File: src/rtl/spi_command_sequencer_if.sv
// ----------------------------------------------------------------------------
// spi_command_sequencer_if
//   Bundles the byte stream from the SPI front end, the sprite-RAM write port
//   and the draw-request handshake of spi_command_sequencer.
//
//   slave  : the sequencer (consumes bytes, produces writes and draw requests)
//   master : the surrounding system (SPI reader, sprite RAM, renderer)
//
//   cs, byte_valid, byte_data     : SPI byte stream (cs high = deselected)
//   sprite_we/id/addr/wdata       : one-cycle sprite-RAM write strobe + data
//   draw_valid/ready, draw_*      : head of the draw-request queue
//   busy, overflow, bad_cmd       : status and one-cycle event pulses
// ----------------------------------------------------------------------------
interface spi_command_sequencer_if #(
  parameter int unsigned ADDR_W = 9
);
  logic              cs;
  logic              byte_valid;
  logic [7:0]        byte_data;
  logic              sprite_we;
  logic [7:0]        sprite_id;
  logic [ADDR_W-1:0] sprite_addr;
  logic [7:0]        sprite_wdata;
  logic              draw_valid;
  logic              draw_ready;
  logic [7:0]        draw_id;
  logic [15:0]       draw_x;
  logic [15:0]       draw_y;
  logic [7:0]        draw_flags;
  logic              busy;
  logic              overflow;
  logic              bad_cmd;

  modport slave (
    input  cs, byte_valid, byte_data, draw_ready,
    output sprite_we, sprite_id, sprite_addr, sprite_wdata,
    output draw_valid, draw_id, draw_x, draw_y, draw_flags,
    output busy, overflow, bad_cmd
  );

  modport master (
    output cs, byte_valid, byte_data, draw_ready,
    input  sprite_we, sprite_id, sprite_addr, sprite_wdata,
    input  draw_valid, draw_id, draw_x, draw_y, draw_flags,
    input  busy, overflow, bad_cmd
  );
endinterface

File: src/rtl/spi_command_sequencer.sv
// ----------------------------------------------------------------------------
// spi_command_sequencer
//   Frames the SPI byte stream into commands. SAVE_SPRITE payloads turn into
//   sprite-RAM write strobes (one per pixel byte, one cycle after the byte);
//   DRAW_SPRITE arguments are assembled into a request and pushed into a small
//   draw queue consumed by the renderer with a valid/ready handshake.
//   Raising cs aborts any frame in progress; the draw queue is unaffected.
//
// Ports:
//   clock : system clock
//   reset : synchronous, active-low reset (priority over everything)
//   bus   : spi_command_sequencer_if.slave (byte stream in, sprite writes
//           and draw requests out, busy/overflow/bad_cmd status)
// ----------------------------------------------------------------------------
module spi_command_sequencer #(
  parameter logic [7:0]  CMD_SAVE_SPRITE = 8'h01,
  parameter logic [7:0]  CMD_DRAW_SPRITE = 8'h02,
  parameter int unsigned SPRITE_BYTES    = 512,
  parameter int unsigned FIFO_DEPTH      = 4
) (
  input logic                    clock,
  input logic                    reset,
  spi_command_sequencer_if.slave bus
);

  localparam int unsigned       ADDR_W   = $clog2(SPRITE_BYTES);
  localparam int unsigned       PTR_W    = $clog2(FIFO_DEPTH);
  localparam logic [ADDR_W-1:0] LAST_PIX = ADDR_W'(SPRITE_BYTES - 1);
  localparam logic [PTR_W:0]    FULL_CNT = (PTR_W + 1)'(FIFO_DEPTH);

  localparam logic [1:0] ST_IDLE      = 2'd0;
  localparam logic [1:0] ST_SAVE_ID   = 2'd1;
  localparam logic [1:0] ST_SAVE_DATA = 2'd2;
  localparam logic [1:0] ST_DRAW_ARGS = 2'd3;

  // Layout matches the argument byte order, so an entry is simply the five
  // shifted argument bytes followed by the flags byte.
  typedef struct packed {
    logic [7:0]  id;
    logic [15:0] x;
    logic [15:0] y;
    logic [7:0]  flags;
  } draw_entry_t;

  logic [1:0]        state_q, state_d;
  logic [ADDR_W-1:0] pix_cnt_q, pix_cnt_d;
  logic [2:0]        arg_cnt_q, arg_cnt_d;
  logic [39:0]       arg_q, arg_d;
  logic              sprite_we_q, sprite_we_d;
  logic [7:0]        sprite_id_q, sprite_id_d;
  logic [ADDR_W-1:0] sprite_addr_q, sprite_addr_d;
  logic [7:0]        sprite_wdata_q, sprite_wdata_d;
  logic              bad_cmd_q, bad_cmd_d;
  logic              overflow_q, overflow_d;
  logic              busy_q;

  draw_entry_t       mem_q [FIFO_DEPTH];
  logic [PTR_W-1:0]  rd_ptr_q, wr_ptr_q;
  logic [PTR_W:0]    cnt_q, cnt_d;
  logic              take, push, pop, full, push_ok;
  draw_entry_t       push_entry, head;

  // A byte only counts while the chip is selected.
  assign take = bus.byte_valid && !bus.cs;

  // --------------------------------------------------------------------------
  // Command framing FSM
  // --------------------------------------------------------------------------
  always_comb begin
    // NOTE: every variable gets a default first so no path leaves it unassigned
    // (an unassigned path would infer a latch).
    state_d        = state_q;
    pix_cnt_d      = pix_cnt_q;
    arg_cnt_d      = arg_cnt_q;
    arg_d          = arg_q;
    sprite_id_d    = sprite_id_q;
    sprite_addr_d  = sprite_addr_q;
    sprite_wdata_d = sprite_wdata_q;
    sprite_we_d    = 1'b0;
    bad_cmd_d      = 1'b0;
    push           = 1'b0;

    if (bus.cs) begin
      // Deselect abandons the frame; partial draw arguments are simply dropped.
      state_d = ST_IDLE;
    end else if (take) begin
      unique case (state_q)
        ST_IDLE: begin
          if (bus.byte_data == CMD_SAVE_SPRITE) begin
            state_d = ST_SAVE_ID;
          end else if (bus.byte_data == CMD_DRAW_SPRITE) begin
            state_d   = ST_DRAW_ARGS;
            arg_cnt_d = '0;
          end else begin
            bad_cmd_d = 1'b1;
          end
        end
        ST_SAVE_ID: begin
          sprite_id_d = bus.byte_data;
          pix_cnt_d   = '0;
          state_d     = ST_SAVE_DATA;
        end
        ST_SAVE_DATA: begin
          sprite_we_d    = 1'b1;
          sprite_addr_d  = pix_cnt_q;
          sprite_wdata_d = bus.byte_data;
          pix_cnt_d      = pix_cnt_q + 1'b1;
          if (pix_cnt_q == LAST_PIX) state_d = ST_IDLE;
        end
        ST_DRAW_ARGS: begin
          if (arg_cnt_q == 3'd5) begin
            push    = 1'b1;
            state_d = ST_IDLE;
          end else begin
            arg_d     = {arg_q[31:0], bus.byte_data};
            arg_cnt_d = arg_cnt_q + 3'd1;
          end
        end
        default: state_d = ST_IDLE;
      endcase
    end
  end

  // --------------------------------------------------------------------------
  // Draw queue
  // --------------------------------------------------------------------------
  assign push_entry = {arg_q, bus.byte_data};
  assign pop        = (cnt_q != '0) && bus.draw_ready;
  assign full       = (cnt_q == FULL_CNT);
  // A pop in the same cycle frees the slot the push needs.
  assign push_ok    = push && (!full || pop);

  always_comb begin
    cnt_d      = cnt_q;
    overflow_d = push && !push_ok;
    if (push_ok && !pop)      cnt_d = cnt_q + 1'b1;
    else if (!push_ok && pop) cnt_d = cnt_q - 1'b1;
  end

  // --------------------------------------------------------------------------
  // State registers
  // --------------------------------------------------------------------------
  always_ff @(posedge clock) begin
    // NOTE: sequential state uses non-blocking assignments only, so every
    // register samples the pre-edge values regardless of statement order.
    if (!reset) begin
      state_q        <= ST_IDLE;
      pix_cnt_q      <= '0;
      arg_cnt_q      <= '0;
      arg_q          <= '0;
      sprite_we_q    <= 1'b0;
      sprite_id_q    <= '0;
      sprite_addr_q  <= '0;
      sprite_wdata_q <= '0;
      bad_cmd_q      <= 1'b0;
      overflow_q     <= 1'b0;
      busy_q         <= 1'b0;
      rd_ptr_q       <= '0;
      wr_ptr_q       <= '0;
      cnt_q          <= '0;
      // NOTE: the queue storage is reset because the head entry drives draw_*
      // directly and those outputs must read zero out of reset.
      for (int i = 0; i < FIFO_DEPTH; i++) mem_q[i] <= '0;
    end else begin
      state_q        <= state_d;
      pix_cnt_q      <= pix_cnt_d;
      arg_cnt_q      <= arg_cnt_d;
      arg_q          <= arg_d;
      sprite_we_q    <= sprite_we_d;
      sprite_id_q    <= sprite_id_d;
      sprite_addr_q  <= sprite_addr_d;
      sprite_wdata_q <= sprite_wdata_d;
      bad_cmd_q      <= bad_cmd_d;
      overflow_q     <= overflow_d;
      busy_q         <= (state_d != ST_IDLE);
      cnt_q          <= cnt_d;
      if (push_ok) begin
        mem_q[wr_ptr_q] <= push_entry;
        wr_ptr_q        <= wr_ptr_q + 1'b1;
      end
      if (pop) rd_ptr_q <= rd_ptr_q + 1'b1;
    end
  end

  // --------------------------------------------------------------------------
  // Outputs
  // --------------------------------------------------------------------------
  assign head             = mem_q[rd_ptr_q];
  assign bus.sprite_we    = sprite_we_q;
  assign bus.sprite_id    = sprite_id_q;
  assign bus.sprite_addr  = sprite_addr_q;
  assign bus.sprite_wdata = sprite_wdata_q;
  assign bus.draw_valid   = (cnt_q != '0);
  assign bus.draw_id      = head.id;
  assign bus.draw_x       = head.x;
  assign bus.draw_y       = head.y;
  assign bus.draw_flags   = head.flags;
  assign bus.busy         = busy_q;
  assign bus.overflow     = overflow_q;
  assign bus.bad_cmd      = bad_cmd_q;

endmodule

File: src/flat_wrapper.sv
// flat-port wrapper written by rule: the top's interface ports become plain ports
module spi_command_sequencer_flat 
#(
  parameter logic [7:0]  CMD_SAVE_SPRITE = 8'h01,
  parameter logic [7:0]  CMD_DRAW_SPRITE = 8'h02,
  parameter int unsigned SPRITE_BYTES    = 512,
  parameter int unsigned FIFO_DEPTH      = 4
)
  (clock, reset, bus_cs, bus_byte_valid, bus_byte_data, bus_draw_ready, bus_sprite_we, bus_sprite_id, bus_sprite_addr, bus_sprite_wdata, bus_draw_valid, bus_draw_id, bus_draw_x, bus_draw_y, bus_draw_flags, bus_busy, bus_overflow, bus_bad_cmd);
  spi_command_sequencer_if bus_i ();
  input logic clock;
  input logic reset;
  input wire logic [$bits(bus_i.cs)-1:0] bus_cs;
  input wire logic [$bits(bus_i.byte_valid)-1:0] bus_byte_valid;
  input wire logic [$bits(bus_i.byte_data)-1:0] bus_byte_data;
  input wire logic [$bits(bus_i.draw_ready)-1:0] bus_draw_ready;
  output wire logic [$bits(bus_i.sprite_we)-1:0] bus_sprite_we;
  output wire logic [$bits(bus_i.sprite_id)-1:0] bus_sprite_id;
  output wire logic [$bits(bus_i.sprite_addr)-1:0] bus_sprite_addr;
  output wire logic [$bits(bus_i.sprite_wdata)-1:0] bus_sprite_wdata;
  output wire logic [$bits(bus_i.draw_valid)-1:0] bus_draw_valid;
  output wire logic [$bits(bus_i.draw_id)-1:0] bus_draw_id;
  output wire logic [$bits(bus_i.draw_x)-1:0] bus_draw_x;
  output wire logic [$bits(bus_i.draw_y)-1:0] bus_draw_y;
  output wire logic [$bits(bus_i.draw_flags)-1:0] bus_draw_flags;
  output wire logic [$bits(bus_i.busy)-1:0] bus_busy;
  output wire logic [$bits(bus_i.overflow)-1:0] bus_overflow;
  output wire logic [$bits(bus_i.bad_cmd)-1:0] bus_bad_cmd;
  assign bus_i.cs = bus_cs;
  assign bus_i.byte_valid = bus_byte_valid;
  assign bus_i.byte_data = bus_byte_data;
  assign bus_i.draw_ready = bus_draw_ready;
  assign bus_sprite_we = bus_i.sprite_we;
  assign bus_sprite_id = bus_i.sprite_id;
  assign bus_sprite_addr = bus_i.sprite_addr;
  assign bus_sprite_wdata = bus_i.sprite_wdata;
  assign bus_draw_valid = bus_i.draw_valid;
  assign bus_draw_id = bus_i.draw_id;
  assign bus_draw_x = bus_i.draw_x;
  assign bus_draw_y = bus_i.draw_y;
  assign bus_draw_flags = bus_i.draw_flags;
  assign bus_busy = bus_i.busy;
  assign bus_overflow = bus_i.overflow;
  assign bus_bad_cmd = bus_i.bad_cmd;
  spi_command_sequencer #(.CMD_SAVE_SPRITE(CMD_SAVE_SPRITE), .CMD_DRAW_SPRITE(CMD_DRAW_SPRITE), .SPRITE_BYTES(SPRITE_BYTES), .FIFO_DEPTH(FIFO_DEPTH)) u_core (.clock(clock), .reset(reset), .bus(bus_i));
endmodule
File: config.mk
export PLATFORM = asap7
export DESIGN_NAME = spi_command_sequencer_flat
export DESIGN_NICKNAME = d
export VERILOG_FILES = /design/src/rtl/spi_command_sequencer_if.sv /design/src/rtl/spi_command_sequencer.sv /design/src/flat_wrapper.sv
export SDC_FILE = /design/constraint.sdc
export NUM_CORES = 1
export LEC_CHECK = 0
export ABC_AREA = 1
export ABC_CLOCK_PERIOD_IN_PS = 341
export BUFFER_PORTS_ARGS = -buffer_cell BUFx2_ASAP7_75t_R
export CORE_MARGIN = 2
export CORE_UTILIZATION = 37
export CORNER = TC
export CTS_BUF_LIST = BUFx4_ASAP7_75t_R BUFx8_ASAP7_75t_R BUFx16f_ASAP7_75t_R
export DETAILED_ROUTE_END_ITERATION = 7
export GPL_ROUTABILITY_DRIVEN = 0
export PLACE_DENSITY = 0.53
export SETUP_SLACK_MARGIN = 10.0
export SYNTH_ARGS = -nofsm -noshare
export SYNTH_HDL_FRONTEND = slang
export SYNTH_SLANG_ARGS = --single-unit
File: constraint.sdc
# times in ps, capacitances in fF
create_clock -name clock -period 341 [get_ports clock]
set_input_delay 34.1 -clock clock [delete_from_list [all_inputs] [get_ports clock]]
set_output_delay 34.1 -clock clock [all_outputs]
set_load 5 [all_outputs]
### Yosys cells after proc, flatten, opt, wreduce, memory -nomap -nowiden

Memories as Yosys holds them, arrays and structs flattened. A register that Yosys moved wholly into a read port is not among the register bits.
Cells that the tools add are included.

| storage, ports and cells | value |
|---|---|
| flip-flop bits (word level) | 90 |
| memory bits (writable) | 192 |
| bits of input ports | 13 |
| output and inout bits | 78 |
| logic and storage cells | 91 |
| memories kept | 1 |

Memory list:

| name | words | width | rd ports | clocked after memory_dff | write ports | line | RTL |
|---|---|---|---|---|---|---|---|
| u_core.mem_q | 4 | 48 | 1 | 1 | 4 | spi_command_sequencer.sv:57 | `draw_entry_t mem_q [FIFO_DEPTH];` |

| operators by class | value |
|---|---|
| add/subtract/negate cells | 6 |
| equal/unequal tests | 11 |
| mux-type cells | 29 |
| bitwise operators | 5 |
| reductions and logical operators | 25 |

Operators by type and width:

| operator | number |
|---|---|
| $mux W48 | 1 |
| $reduce_or A48 Y1 | 1 |
| $mux W2 | 9 |
| $pmux W9 S2 | 1 |
| $mux W3 | 5 |
| $mux W1 | 11 |
| $add A9 B1 Y9 const B | 1 |
| $eq A9 B9 Y1 const B | 1 |
| $reduce_and A3 Y1 | 3 |
| $eq A8 B1 Y1 const B | 1 |
| $eq A8 B2 Y1 const B | 1 |
| $pmux W2 S4 | 1 |
| $reduce_bool A2 Y1 | 4 |
| $add A3 B1 Y3 const B | 2 |
| $eq A3 B3 Y1 const B | 2 |
| $logic_and A1 B1 Y1 | 6 |
| $pmux W3 S2 | 1 |
| $reduce_and A6 Y1 | 1 |
| $not A1 Y1 | 5 |
| $reduce_or A5 Y1 | 1 |
| $add A2 B1 Y2 const B | 2 |
| $eq A2 B2 Y1 const B | 2 |
| $logic_not A1 Y1 | 4 |
| $ne A2 B2 Y1 const B | 2 |
| 8 further kinds | 8 |

### Longest topological paths before layout

Gate-level depths: netlist (run 1).

| logic depth | value |
|---|---|
| depth in word-level cells | 11 |
| depth in mapped cells | 11 |
| mapped depth without buffers | 8 |

### Least setup slack after synthesis (run 1)

No wires, ideal clock.

| path | value |
|---|---|
| path type | register to register |
| start point | register u_core.arg_cnt_q[0] |
| end point | memory u_core.mem_q[1][29] (netlist name) |
| arrival | 274.4 ps |
| required time | 320.8 ps |
| slack | 46.4 ps |
| stages on the path, launching flop included | 11 |
| path buffers | 3 |
| period minus slack after synthesis | 294.6 ps |
| path through | DFFHQNx1 INVx2 NAND3x2 NOR2x2 NAND2x2 BUFx3 OA21x2 BUFx6f BUFx12f NAND2x2 NAND2x2 |

RTL lines:

| element | line | RTL |
|---|---|---|
| start: declaration | spi_command_sequencer.sv:47 | `logic [2:0] arg_cnt_q, arg_cnt_d;` |
| start signal: assignment | spi_command_sequencer.sv:167 | `arg_cnt_q <= arg_cnt_d;` |
| end: declaration | spi_command_sequencer.sv:57 |  |

==> metrics.txt, run 1 <==
# TYPE chip_impl_metric gauge
chip_impl_info{name="run_status",value="complete, but fails checks"} 1
chip_impl_info{name="violated_checks",value="setup timing"} 1
chip_impl_metric{name="utilization",unit="%"} 41.8
chip_impl_metric{name="n_antenna_cell",unit=""} 0
chip_impl_metric{name="route.detailed.drc",unit=""} 0
chip_impl_metric{name="cts.clk_slew.worst_paths",unit="ps"} 16
chip_impl_info{name="setup_repair_after_global_routing_missed_its_margin",value="true"} 1
chip_impl_metric{name="initial_utilization",unit="%"} 37.5
chip_impl_metric{name="register_to_register_path_depth",unit=""} 8
chip_impl_metric{name="cts-htree-levels",unit=""} 1
chip_impl_metric{name="fp.dieW",unit="um"} 27.2
chip_impl_metric{name="multi_input_logic_area",unit="um2"} 95.6
chip_impl_metric{name="route.m3.wl",unit="mm"} 2.44
chip_impl_metric{name="post_dp_cell_area",unit="um2"} 206
chip_impl_metric{name="dpl_worst_slack",unit="ps"} 26.5
chip_impl_metric{name="max-cap-violations",unit=""} 0
chip_impl_info{name="r2r-start",value="u_core.cnt_q[0]$_SDFFE_PN0P_"} 1
chip_impl_info{name="path_class",value="reg -> out"} 1
chip_impl_info{name="cts-root-buf",value="BUFx8_ASAP7_75t_R"} 1
chip_impl_metric{name="critPathMaxStageDelay",unit="ps"} 60
chip_impl_metric{name="total_leakage_power",unit="uW"} 0.216
chip_impl_metric{name="layout.cells.non_filler",unit=""} 1881
chip_impl_info{name="combinational_family_with_the_most_area_after_synthesis",value="compound AO/OA/AOI/OAI gates"} 1
chip_impl_metric{name="detail_route.first_pass.iterations",unit=""} 3
chip_impl_metric{name="timing.critical_path.fanout_max",unit=""} 9
chip_impl_metric{name="synth-seq-cells",unit=""} 284
chip_impl_metric{name="cts_buffer_depth",unit=""} 3
chip_impl_metric{name="antenna_left",unit=""} 0
chip_impl_metric{name="grt_start_max_net_pins",unit=""} 79
chip_impl_metric{name="finalClockSkew",unit="ps"} 9.35
chip_impl_metric{name="vias_per_cell",unit=""} 7.24
chip_impl_metric{name="layout_min_cycle_time",unit="ps"} 348
chip_impl_metric{name="cts_num_sinks",unit=""} 284
chip_impl_metric{name="ys.warnings.count",unit=""} 1
chip_impl_metric{name="cp_data_arrival_time",unit="ps"} 314
chip_impl_metric{name="synth_top_area_share",unit="%"} 41.7
chip_impl_metric{name="num_rows",unit=""} 85
chip_impl_metric{name="design_area",unit="um2"} 222
chip_impl_metric{name="irDropWorstVdd",unit="mV"} 3.66
chip_impl_metric{name="critical_path.n_buffers_inverters",unit=""} 4
chip_impl_metric{name="die_height",unit="um"} 27.2
chip_impl_info{name="tritoncts",value="built"} 1
chip_impl_metric{name="fp.dieArea",unit="um2"} 738
chip_impl_metric{name="dp_hpwl",unit="mm"} 2.85
chip_impl_info{name="timing.hold.worst.class",value="in -> reg"} 1
chip_impl_metric{name="post_synth_xor_area_fraction",unit="%"} 0.0807
chip_impl_metric{name="drt-wirelength-per-cell",unit="um"} 2.66
chip_impl_metric{name="rrSetupSlack",unit="ps"} 21
chip_impl_info{name="worstSetupEndpointType",value="primary output"} 1
chip_impl_metric{name="fin_worst_hold_slack",unit="ps"} 2.99
chip_impl_metric{name="globalRouteTotalUtil",unit="%"} 7.96
chip_impl_info{name="min-delay-start",value="bus_byte_data[4]"} 1
chip_impl_metric{name="netlist_instances",unit=""} 1621
chip_impl_metric{name="coreArea",unit="um2"} 530
chip_impl_metric{name="port_buffers",unit=""} 90
chip_impl_metric{name="crit_required",unit="ps"} 307
chip_impl_metric{name="synth-compound-area-share",unit="%"} 25.8
chip_impl_metric{name="seq_area_frac_synth",unit="%"} 41.7
chip_impl_metric{name="grt_first_pass_wirelength",unit="mm"} 7.37
chip_impl_metric{name="dpl.cell_count",unit=""} 1806
chip_impl_info{name="layout.cells.most_common",value="NAND2x1_ASAP7_75t_R"} 1
chip_impl_metric{name="synth-async-reset-ratio",unit="%"} 0
chip_impl_metric{name="first_iter_violations",unit=""} 186
chip_impl_metric{name="post_route_cells_drive_above_1_share",unit="%"} 23.3
chip_impl_info{name="worst_r2r_endpoint",value="u_core.mem_q[3][37]$_DFFE_PP_"} 1
chip_impl_metric{name="fill_cells",unit=""} 2606
chip_impl_metric{name="timing_max_transition_violations_final",unit=""} 0
chip_impl_metric{name="timing.final.ws_setup",unit="ps"} -7.12
chip_impl_metric{name="globalRouteOverflowTotal",unit=""} 0
chip_impl_metric{name="pwr_density_cell",unit="nW/um2"} 11600
chip_impl_metric{name="worst_slew_pin_slew",unit="ps"} 216
chip_impl_metric{name="drt_wl_total",unit="mm"} 5.00
chip_impl_metric{name="max_freq",unit="MHz"} 2870
chip_impl_metric{name="detail_route.wirelength.m2",unit="mm"} 2.10
chip_impl_metric{name="tritoncts_buffer_count",unit=""} 18
chip_impl_info{name="top_layer_used",value="M5"} 1
chip_impl_metric{name="slew-limit-headroom",unit="%"} 32.4
chip_impl_metric{name="finalCritPeriodShare",unit="%"} 102
chip_impl_info{name="hold-path-endpoint",value="u_core.bus.sprite_id[4]$_SDFFE_PN0P_"} 1
chip_impl_metric{name="final-seq-area",unit="um2"} 82.8
chip_impl_metric{name="num-nets-final",unit=""} 1712
chip_impl_metric{name="final_count_of_negative_setup_slack_endpoints",unit=""} 43
chip_impl_info{name="yosys.area.top_type",value="DFFHQNx1_ASAP7_75t_R"} 1
chip_impl_metric{name="vias",unit=""} 13600
chip_impl_info{name="crit_path_start_kind",value="flop"} 1
chip_impl_info{name="synthTopCellsByArea",value="DFFHQNx1_ASAP7_75t_R 42%, NAND2x1_ASAP7_75t_R 14%, AO21x1_ASAP7_75t_R 8.9%"} 1
chip_impl_metric{name="synth.distinct_cells",unit=""} 30
chip_impl_info{name="critPathTopFamily",value="buffers and inverters"} 1
chip_impl_metric{name="io-pin-count",unit=""} 91
chip_impl_info{name="synth_top_flop_cell",value="DFFHQNx1_ASAP7_75t_R"} 1
chip_impl_metric{name="syn_nets",unit=""} 1634
chip_impl_metric{name="postSynthAreaPerCell",unit="um2"} 0.123
chip_impl_metric{name="vias_in_the_first_global_route",unit=""} 12600
chip_impl_info{name="layout_common_cells",value="310 x NAND2x1_ASAP7_75t_R, 282 x DFFHQNx1_ASAP7_75t_R, 250 x INVx1_ASAP7_75t_R"} 1
chip_impl_metric{name="synthToLayoutAreaGrowth",unit="%"} 11.5
chip_impl_metric{name="finalHoldViolCount",unit=""} 0
chip_impl_info{name="cp_slowest_cell",value="DFFHQNx2_ASAP7_75t_R"} 1
chip_impl_info{name="path_cells",value="BUFx6f > CKINVDCx8 > BUFx3 > AO21x1 > AO21x1 > NAND2x1 > BUFx3"} 1
chip_impl_metric{name="hold_depth",unit=""} 3
chip_impl_metric{name="basic_gate_share_of_the_synthesized_area_counting_and_or_nand_and_nor_cells",unit="%"} 21.9
chip_impl_metric{name="syn-cell-area",unit="um2"} 199
chip_impl_metric{name="m4RoutedLength",unit="um"} 376
chip_impl_metric{name="synth_fa_ha_area_share",unit="%"} 0
chip_impl_metric{name="worst_skew_pair.late_latency",unit="ps"} 89
## synth_stat cells (2+ instances only)
| cell type | instances |
|---|---|
| AOI21x1_ASAP7_75t_R | 11 |
| OAI21x1_ASAP7_75t_R | 91 |
| NOR2x1_ASAP7_75t_R | 26 |
| NAND2x2_ASAP7_75t_R | 17 |
| BUFx2_ASAP7_75t_R | 92 |
| AND2x2_ASAP7_75t_R | 12 |
| INVx1_ASAP7_75t_R | 253 |
| INVx2_ASAP7_75t_R | 4 |
| NAND3x1_ASAP7_75t_R | 3 |
| AO21x1_ASAP7_75t_R | 203 |
| BUFx6f_ASAP7_75t_R | 8 |
| BUFx3_ASAP7_75t_R | 15 |
| AND3x1_ASAP7_75t_R | 11 |
| OR3x1_ASAP7_75t_R | 4 |
| OR4x1_ASAP7_75t_R | 69 |
| NOR2x2_ASAP7_75t_R | 3 |
| NAND2x1_ASAP7_75t_R | 319 |
| OA21x2_ASAP7_75t_R | 137 |
| DFFHQNx1_ASAP7_75t_R | 284 |
| OAI22x1_ASAP7_75t_R | 48 |
| AOI211x1_ASAP7_75t_R | 2 |
## worst reg2reg max path, stage by stage, from the launching register on
cell	delay, ps
DFFHQNx1_ASAP7_75t_R	66
NAND2x1_ASAP7_75t_R	30
INVx2_ASAP7_75t_R	21
NAND2x2_ASAP7_75t_R	22
NAND2x2_ASAP7_75t_R	21
NOR2x1_ASAP7_75t_R	29
BUFx3_ASAP7_75t_R	55
NAND2x1_ASAP7_75t_R	38
OAI21x1_ASAP7_75t_R	17
## repair_timing
item,4_1_cts,5_1_grt
hold buffers,19,1
cloned,10,2
endpoints found under the setup margin,48,74
setup buffers,8,3
endpoints found under the hold margin,51,1
resized for setup,90,18
pin swaps,14,10
## cell type report
| cell class | count | share of cell area [%] |
|---|---|---|
| clock buffer | 24 | 3.11 |
| clock inverter | 8 | 0.283 |
| inverter | 257 | 5.26 |
| multi-input combinational | 963 | 43.1 |
| sequential | 284 | 37.4 |
| tap | 170 | 2.24 |
| timing repair buffer | 173 | 8.51 |
| timing repair inverter | 2 | 0.0724 |
## power by group
part	switching [uW]	internal, uW	total [uW]
Sequential	9.52	1010	1020
Clock	375	436	810
Combinational	425	327	753
Total	809	1770	2580
## how the worst max path moves through the flow
stage                                           from                                 to  slack (ps)  cells past startpoint
floorplan           u_core.arg_cnt_q[0]$_SDFFE_PN0P_  u_core.mem_q[1][29]$_SDFFCE_PN0P_          46                     10
global placement        u_core.cnt_q[0]$_SDFFE_PN0P_  u_core.mem_q[0][46]$_SDFFCE_PN0P_          29                      8
detailed placement  u_core.arg_cnt_q[0]$_SDFFE_PN0P_  u_core.mem_q[0][43]$_SDFFCE_PN0P_          27                      8
CTS                                             flop                  bus_draw_flags[5]         -10                      7
global route                                    flop                  bus_draw_flags[7]         -20                      7
finish                                          flop                     bus_draw_y[15]          -7                      7
## registers in the layout (all words and copies together), names as in the netlist, 3 cells and up, named ones only
name	flops
u_core.arg_cnt_q	3
u_core.arg_q	40
u_core.bus.sprite_addr	9
u_core.bus.sprite_id	8
u_core.bus.sprite_wdata	8
u_core.cnt_q	3
u_core.mem_q	192
u_core.pix_cnt_q	9
## logic make-up after synthesis
| group | count (synthesis) |
|---|---|
| compound gates | 494 |
| simple gates | 468 |
| buf+inv | 374 |
| flops | 284 |
| xor+xnor | 1 |
## through the flow
step | TNS, ps | power, uW
2_1_floorplan | 0 | 1520
3_3_place_gp | 0 | 1660
3_5_place_dp | 0 | 1660
4_1_cts | -300 | 2590
5_1_grt | -721 | 2650
6_report | -164 | 2580
## layer usage
metal	GRT usage, %	up-vias
M1	-	5363
M2	18.6	7564
M3	16.7	595
M4	1.98	88
M5	1.10	0
M6	0	0
M7	0	-
(Power assumes the default switching activity.)
==> run 2: changes to the inputs <==
--- a/config.mk
+++ b/config.mk
@@ -9,12 +9,12 @@
 export ABC_CLOCK_PERIOD_IN_PS = 341
 export BUFFER_PORTS_ARGS = -buffer_cell BUFx2_ASAP7_75t_R
 export CORE_MARGIN = 2
-export CORE_UTILIZATION = 37
+export CORE_UTILIZATION = 35
 export CORNER = TC
 export CTS_BUF_LIST = BUFx4_ASAP7_75t_R BUFx8_ASAP7_75t_R BUFx16f_ASAP7_75t_R
 export DETAILED_ROUTE_END_ITERATION = 7
 export GPL_ROUTABILITY_DRIVEN = 0
-export PLACE_DENSITY = 0.53
+export PLACE_DENSITY = 0.51
 export SETUP_SLACK_MARGIN = 10.0
 export SYNTH_ARGS = -nofsm -noshare
 export SYNTH_HDL_FRONTEND = slang
==> run 2 against run 1 <==
Net effect:
- the flow still finishes with violations (setup timing)
- combinational power up 1%
- flip-flop and latch count unchanged
- register-to-register slack better by 4 ps
- non-clock buffer count up 4
- die area up 4.9%
- critical path depth unchanged
- sequential power about the same
- total power down 3.0%
- hold slack worse by 0.34 ps
- core utilization down 2.3 points
- via count up 0.32%
- critical path type unchanged
- highest routed layer unchanged
==> metrics.txt, run 2 (synthesized netlist as in run 1, its figures left out) <==
# TYPE chip_impl_metric gauge
chip_impl_metric{name="cts.clk_slew.worst_paths",unit="ps"} 18
chip_impl_metric{name="vias_in_the_first_global_route",unit=""} 12500
chip_impl_metric{name="initial_utilization",unit="%"} 35.6
chip_impl_metric{name="antenna_left",unit=""} 0
chip_impl_metric{name="finalCritPeriodShare",unit="%"} 101
chip_impl_metric{name="detail_route.first_pass.iterations",unit=""} 3
chip_impl_metric{name="fp.dieW",unit="um"} 27.8
chip_impl_info{name="worst_setup_path_endpoint",value="bus_draw_y[2]"} 1
chip_impl_metric{name="layout_min_cycle_time",unit="ps"} 343
chip_impl_metric{name="vias_per_cell",unit=""} 7.24
chip_impl_metric{name="cp_data_arrival_time",unit="ps"} 309
chip_impl_metric{name="max-cap-violations",unit=""} 0
chip_impl_info{name="worst_r2r_endpoint",value="u_core.mem_q[3][26]$_DFFE_PP_"} 1
chip_impl_metric{name="worst_slew_pin_slew",unit="ps"} 222
chip_impl_metric{name="irDropWorstVdd",unit="mV"} 3.96
chip_impl_metric{name="n_antenna_cell",unit=""} 0
chip_impl_metric{name="fin_worst_hold_slack",unit="ps"} 2.65
chip_impl_info{name="tritoncts",value="built"} 1
chip_impl_metric{name="timing_max_transition_violations_final",unit=""} 0
chip_impl_metric{name="globalRouteOverflowTotal",unit=""} 0
chip_impl_metric{name="slew-limit-headroom",unit="%"} 30.7
chip_impl_metric{name="worst_skew_pair.late_latency",unit="ps"} 88
chip_impl_metric{name="io-pin-count",unit=""} 91
chip_impl_metric{name="tritoncts_buffer_count",unit=""} 17
chip_impl_metric{name="cell_internal_pwr",unit="uW"} 1720
chip_impl_metric{name="max_freq",unit="MHz"} 2920
chip_impl_metric{name="fp.dieArea",unit="um2"} 774
chip_impl_metric{name="timing.critical_path.fanout_max",unit=""} 14
chip_impl_metric{name="first_iter_violations",unit=""} 217
chip_impl_metric{name="num_rows",unit=""} 87
chip_impl_metric{name="cts_num_sinks",unit=""} 284
chip_impl_metric{name="hold_depth",unit=""} 3
chip_impl_metric{name="vias",unit=""} 13700
chip_impl_metric{name="post_dp_cell_area",unit="um2"} 206
chip_impl_metric{name="post_route_cells_drive_above_1_share",unit="%"} 22.8
chip_impl_metric{name="drt-wirelength-per-cell",unit="um"} 2.68
chip_impl_info{name="max_flop_register",value="u_core.mem_q"} 1
chip_impl_metric{name="p_seq_share",unit="%"} 40.6
chip_impl_metric{name="finalHoldViolCount",unit=""} 0
chip_impl_info{name="r2r-start",value="u_core.cnt_q[0]$_SDFFE_PN0P_"} 1
chip_impl_metric{name="synthToLayoutAreaGrowth",unit="%"} 11.0
chip_impl_metric{name="critPathMaxStageDelay",unit="ps"} 61
chip_impl_info{name="top_regs",value="u_core.mem_q x192, u_core.arg_q x40"} 1
chip_impl_metric{name="final-seq-area",unit="um2"} 82.8
chip_impl_info{name="path_cells",value="BUFx12f > INVx6 > BUFx12f > AO21x1 > AO21x1 > NAND2x1 > BUFx3"} 1
chip_impl_metric{name="cts_buffer_depth",unit=""} 3
chip_impl_info{name="setup_repair_after_global_routing_missed_its_margin",value="true"} 1
chip_impl_metric{name="grt_start_max_net_pins",unit=""} 58
chip_impl_metric{name="crit_required",unit="ps"} 307
chip_impl_metric{name="port_buffers",unit=""} 90
chip_impl_metric{name="multi_input_logic_area",unit="um2"} 95.1
chip_impl_metric{name="drt_wl_total",unit="mm"} 5.06
chip_impl_metric{name="dpl_worst_slack",unit="ps"} 24.2
chip_impl_info{name="worstSetupEndpointType",value="primary output"} 1
chip_impl_metric{name="route.detailed.drc",unit=""} 0
chip_impl_metric{name="die_height",unit="um"} 27.8
chip_impl_metric{name="register_to_register_path_depth",unit=""} 8
chip_impl_metric{name="design_area",unit="um2"} 221
chip_impl_info{name="layout_common_cells",value="319 x NAND2x1_ASAP7_75t_R, 282 x DFFHQNx1_ASAP7_75t_R, 250 x INVx1_ASAP7_75t_R"} 1
chip_impl_metric{name="rrSetupSlack",unit="ps"} 25
chip_impl_metric{name="timing.final.ws_setup",unit="ps"} -2.05
chip_impl_info{name="layout.cells.most_common",value="NAND2x1_ASAP7_75t_R"} 1
chip_impl_metric{name="cts-htree-levels",unit=""} 1
chip_impl_metric{name="max_ffs_per_register",unit=""} 192
chip_impl_metric{name="pwr-share-comb",unit="%"} 30.4
chip_impl_info{name="timing.hold.worst.class",value="in -> reg"} 1
chip_impl_info{name="violated_checks",value="setup timing"} 1
chip_impl_info{name="path_class",value="reg -> out"} 1
chip_impl_metric{name="pwr_density_cell",unit="nW/um2"} 11300
chip_impl_metric{name="globalRouteTotalUtil",unit="%"} 7.66
chip_impl_metric{name="total_switching_power",unit="uW"} 783
chip_impl_metric{name="fill_cells",unit=""} 2763
chip_impl_info{name="run_status",value="complete, but fails checks"} 1
chip_impl_info{name="cts-root-buf",value="BUFx8_ASAP7_75t_R"} 1
chip_impl_metric{name="num-nets-final",unit=""} 1715
chip_impl_metric{name="dp_hpwl",unit="mm"} 2.93
chip_impl_metric{name="finalClockSkew",unit="ps"} 9.45
chip_impl_metric{name="total_leakage_power",unit="uW"} 0.215
chip_impl_info{name="crit_path_start_kind",value="flop"} 1
chip_impl_metric{name="pwr-share-clk",unit="%"} 29.0
chip_impl_metric{name="coreArea",unit="um2"} 558
chip_impl_metric{name="final_count_of_negative_setup_slack_endpoints",unit=""} 4
chip_impl_info{name="cp_slowest_cell",value="DFFHQNx2_ASAP7_75t_R"} 1
chip_impl_metric{name="p_sw_share",unit="%"} 31.3
chip_impl_metric{name="grt_first_pass_wirelength",unit="mm"} 7.42
run 2: cell count changes in the layout (fill, tap and decap cells not counted), sizes merged:
cell / change
BUF: +6
INV: -4
CKINVDC: -1
run 2: through the flow:
step           util, %  TNS, ps  std cells  power [uW]
3_5_place_dp      36.9        0       1815        1660
2_1_floorplan        -        0       1621        1520
3_3_place_gp      36.9        0       1815        1660
4_1_cts           39.4    -13.2       1881        2520
6_report          39.5    -6.78       1886        2500
5_1_grt           39.5     -326       1886        2570
run 2: worst min-delay path by stage:
stage,from,end
after floorplan,bus_byte_valid,u_core.bus.bad_cmd$_SDFF_PP0_
after global placement,u_core.mem_q[0][32]$_SDFFCE_PN0P_,u_core.mem_q[0][32]$_SDFFCE_PN0P_
after detailed placement,u_core.mem_q[0][35]$_SDFFCE_PN0P_,u_core.mem_q[0][35]$_SDFFCE_PN0P_
after CTS,bus_byte_data[5],u_core.bus.sprite_id[5]$_SDFFE_PN0P_
after global routing,bus_byte_data[0],u_core.bus.sprite_id[0]$_SDFFE_PN0P_
final,bus_byte_data[2],u_core.bus.sprite_id[2]$_SDFFE_PN0P_
run 2: worst max-delay path: cells and delay by family (launching register included):
| family | cells | cell delay (ps) |
|---|---|---|
| buf+inv | 4 | 90 |
| flops | 1 | 61 |
| compound gates | 2 | 47 |
| simple gates | 1 | 14 |
run 2: power by group through the flow:
stage / logic [uW] / registers [uW] / clock network (uW)
global route: 796 / 1010 / 762
CTS: 766 / 1020 / 735
finish: 761 / 1010 / 726
detailed placement: 615 / 1050 / 0
global placement: 615 / 1050 / 0
floorplan: 472 / 1050 / 0
run 2: area by class of cell:
class                   count  area share [%]
multi-input cells         963            43.1
flip-flops and latches    284            37.6
repair buffers            177            8.80
inverters                 257            5.21
clock buffers              26            2.82
well taps                 174            2.30
repair inverters            2          0.0992
clock inverters             3          0.0926
run 2: timing repair:
item | CTS | global route
setup buffers | 7 | 2
endpoints found under the setup margin | 48 | 85
hold buffers | 16 | 1
gates resized for setup | 100 | 6
gates cloned | 14 | 2
hold endpoints to repair | 39 | 1
pin swaps | 25 | 16
run 2: routing by layer:
layer,routed length (um),GRT usage [%]
M7,0,0
M3,2470,16.0
M4,373,1.63
M6,0,0
M5,81,1.01
M2,2130,18.3
==> run 3: changes to the inputs <==
--- a/config.mk
+++ b/config.mk
@@ -15,7 +15,7 @@
 export DETAILED_ROUTE_END_ITERATION = 7
 export GPL_ROUTABILITY_DRIVEN = 0
 export PLACE_DENSITY = 0.51
-export SETUP_SLACK_MARGIN = 10.0
+export SLEW_MARGIN = 20
 export SYNTH_ARGS = -nofsm -noshare
 export SYNTH_HDL_FRONTEND = slang
 export SYNTH_SLANG_ARGS = --single-unit
==> run 3 against run 2 <==
Net effect:
- non-clock buffer count decreased by 12
- design area decreased by 1.3%
- die area unchanged
- global-route usage decreased by 0.20 points
- largest cell class unchanged
- critical path depth decreased by 1
- worst setup slack got worse by 1.9 ps
- register-to-register slack got worse by 8 ps
- maximum frequency decreased by 0.56%
- the flow still finishes with violations (setup timing)
- clock skew increased by 0.29 ps
- critical endpoint is now bus_draw_y[15]
==> metrics.txt, run 3 (synthesized netlist as in run 1, its figures left out) <==
# TYPE chip_impl_metric gauge
chip_impl_metric{name="pwr-share-clk",unit="%"} 29.7
chip_impl_metric{name="antenna_left",unit=""} 0
chip_impl_metric{name="total_switching_power",unit="uW"} 765
chip_impl_metric{name="drt-wirelength-per-cell",unit="um"} 2.62
chip_impl_info{name="max_flop_register",value="u_core.mem_q"} 1
chip_impl_metric{name="finalHoldViolCount",unit=""} 0
chip_impl_metric{name="cp_data_arrival_time",unit="ps"} 311
chip_impl_metric{name="finalClockSkew",unit="ps"} 9.75
chip_impl_info{name="cts-root-buf",value="BUFx8_ASAP7_75t_R"} 1
chip_impl_metric{name="fp.dieArea",unit="um2"} 774
chip_impl_info{name="worstSetupEndpointType",value="primary output"} 1
chip_impl_metric{name="n_antenna_cell",unit=""} 0
chip_impl_metric{name="worst_slew_pin_slew",unit="ps"} 218
chip_impl_metric{name="total_power",unit="uW"} 2450
chip_impl_metric{name="cts_num_sinks",unit=""} 284
chip_impl_metric{name="p_seq_share",unit="%"} 41.5
chip_impl_info{name="violated_checks",value="setup timing"} 1
chip_impl_metric{name="post_route_cells_drive_above_1_share",unit="%"} 22.2
chip_impl_metric{name="grt_first_pass_wirelength",unit="mm"} 7.27
chip_impl_metric{name="m4RoutedLength",unit="um"} 333
chip_impl_metric{name="cell_internal_pwr",unit="uW"} 1680
chip_impl_info{name="path_class",value="reg -> out"} 1
chip_impl_metric{name="cts_buffer_depth",unit=""} 3
chip_impl_metric{name="crit_required",unit="ps"} 307
chip_impl_metric{name="pwr_density_cell",unit="nW/um2"} 11200
chip_impl_metric{name="drt_wl_total",unit="mm"} 4.90
chip_impl_metric{name="fp.dieW",unit="um"} 27.8
chip_impl_metric{name="tritoncts_buffer_count",unit=""} 17
chip_impl_metric{name="die_height",unit="um"} 27.8
chip_impl_metric{name="route.m3.wl",unit="mm"} 2.39
chip_impl_metric{name="detail_route.wirelength.m2",unit="mm"} 2.11
chip_impl_metric{name="total_leakage_power",unit="uW"} 0.208
chip_impl_metric{name="slew-limit-headroom",unit="%"} 31.7
chip_impl_metric{name="pwr-share-comb",unit="%"} 28.9
chip_impl_metric{name="globalRouteOverflowTotal",unit=""} 0
chip_impl_metric{name="synthToLayoutAreaGrowth",unit="%"} 9.50
chip_impl_metric{name="irDropWorstVdd",unit="mV"} 3.80
chip_impl_info{name="tritoncts",value="built"} 1
chip_impl_metric{name="dpl_worst_slack",unit="ps"} 24.2
chip_impl_metric{name="timing.final.ws_setup",unit="ps"} -3.98
chip_impl_info{name="top_regs",value="u_core.mem_q x192, u_core.arg_q x40"} 1
chip_impl_info{name="setup_repair_after_global_routing_missed_its_margin",value="true"} 1
chip_impl_metric{name="initial_utilization",unit="%"} 35.6
chip_impl_metric{name="vias",unit=""} 13600
chip_impl_metric{name="post_dp_cell_area",unit="um2"} 206
chip_impl_metric{name="p_sw_share",unit="%"} 31.3
chip_impl_info{name="top_layer_used",value="M5"} 1
chip_impl_metric{name="grt_start_max_net_pins",unit=""} 58
chip_impl_metric{name="first_iter_violations",unit=""} 196
chip_impl_info{name="crit_path_start_kind",value="flop"} 1
chip_impl_metric{name="vias_in_the_first_global_route",unit=""} 12500
chip_impl_metric{name="worst_skew_pair.late_latency",unit="ps"} 88
chip_impl_metric{name="detail_route.first_pass.iterations",unit=""} 4
chip_impl_metric{name="num_rows",unit=""} 87
chip_impl_metric{name="max_freq",unit="MHz"} 2900
chip_impl_metric{name="vias_per_cell",unit=""} 7.25
chip_impl_metric{name="finalCritPeriodShare",unit="%"} 101
chip_impl_metric{name="cts.clk_slew.worst_paths",unit="ps"} 18
chip_impl_metric{name="dp_hpwl",unit="mm"} 2.93
chip_impl_metric{name="final_count_of_negative_setup_slack_endpoints",unit=""} 5
chip_impl_metric{name="layout_min_cycle_time",unit="ps"} 345
chip_impl_info{name="run_status",value="complete, but fails checks"} 1
chip_impl_metric{name="coreArea",unit="um2"} 558
chip_impl_metric{name="max-cap-violations",unit=""} 0
chip_impl_metric{name="design_area",unit="um2"} 218
chip_impl_metric{name="fin_worst_hold_slack",unit="ps"} 2.42
chip_impl_metric{name="max_ffs_per_register",unit=""} 192
chip_impl_metric{name="num-nets-final",unit=""} 1702
chip_impl_metric{name="io-pin-count",unit=""} 91
chip_impl_metric{name="cts-htree-levels",unit=""} 1
chip_impl_metric{name="route.detailed.drc",unit=""} 0
chip_impl_metric{name="port_buffers",unit=""} 90
chip_impl_metric{name="fill_cells",unit=""} 2760
chip_impl_metric{name="timing_max_transition_violations_final",unit=""} 0
chip_impl_info{name="layout.cells.most_common",value="NAND2x1_ASAP7_75t_R"} 1
chip_impl_metric{name="timing.critical_path.fanout_max",unit=""} 24
chip_impl_metric{name="globalRouteTotalUtil",unit="%"} 7.46
chip_impl_info{name="timing.hold.worst.class",value="in -> reg"} 1
chip_impl_metric{name="utilization",unit="%"} 39.0
chip_impl_info{name="layout_common_cells",value="319 x NAND2x1_ASAP7_75t_R, 282 x DFFHQNx1_ASAP7_75t_R, 250 x INVx1_ASAP7_75t_R"} 1
## run 3: power by group through the flow
stage               Clock, uW  Combinational, uW  Sequential, uW
floorplan                   0                472            1050
global placement            0                615            1050
detailed placement          0                615            1050
CTS                       735                706            1020
global route              762                740            1010
finish                    726                707            1010
## run 3: layout make-up
type / instances / area, um2 / share of cell area, %
well taps: 174 / 5.07 / 2.33
flip-flops and latches: 284 / 82.8 / 38.1
repair inverters: 1 / 0.0875 / 0.0402
multi-input cells: 963 / 95.1 / 43.7
repair buffers: 165 / 16.6 / 7.64
clock buffers: 26 / 6.23 / 2.86
inverters: 257 / 11.5 / 5.27
clock inverters: 3 / 0.204 / 0.0938
## run 3: worst paths after layout
kind	start	endpoint	slack, ps	cells past startpoint
setup / recovery	flop	bus_draw_y[15]	-4	6
hold / removal	bus_byte_data[2]	u_core.bus.sprite_id[2]$_SDFFE_PN0P_	2	3
setup reg to reg	u_core.arg_cnt_q[0]$_SDFFE_PN0P_	u_core.mem_q[0][12]$_SDFFCE_PN0P_	18	9
hold reg to reg	u_core.mem_q[0][3]$_SDFFCE_PN0P_	u_core.mem_q[0][3]$_SDFFCE_PN0P_	51	1
## run 3: what timing repair did
action | in CTS | in global routing
pin swaps | 5 | 19
endpoints found under the setup margin | 48 | 48
hold endpoints to repair | 39 | 1
resized for setup | 57 | 26
hold buffers | 16 | 1
gates cloned | 6 | 0
setup buffers | 6 | 0
## run 3: stage by stage
step	TNS (ps)	cells
after global routing	-222	1873
after global placement	0	1815
final	-9.73	1873
after CTS	-16.4	1872
after detailed placement	0	1815
after floorplan	0	1621
## run 3: critical path, cell delays in order, from the launching register on
cell                  delay, ps
DFFHQNx2_ASAP7_75t_R         60
BUFx6f_ASAP7_75t_R           28
BUFx24_ASAP7_75t_R           32
AO21x1_ASAP7_75t_R           25
AO21x1_ASAP7_75t_R           25
NAND2x1_ASAP7_75t_R          18
BUFx3_ASAP7_75t_R            28
## run 3: metal layers
layer,up-vias,global-route usage (%)
M5,0,0.931
M7,-,0
M2,7612,18.0
M6,0,0
M3,558,15.6
M1,5341,-
M4,74,1.47
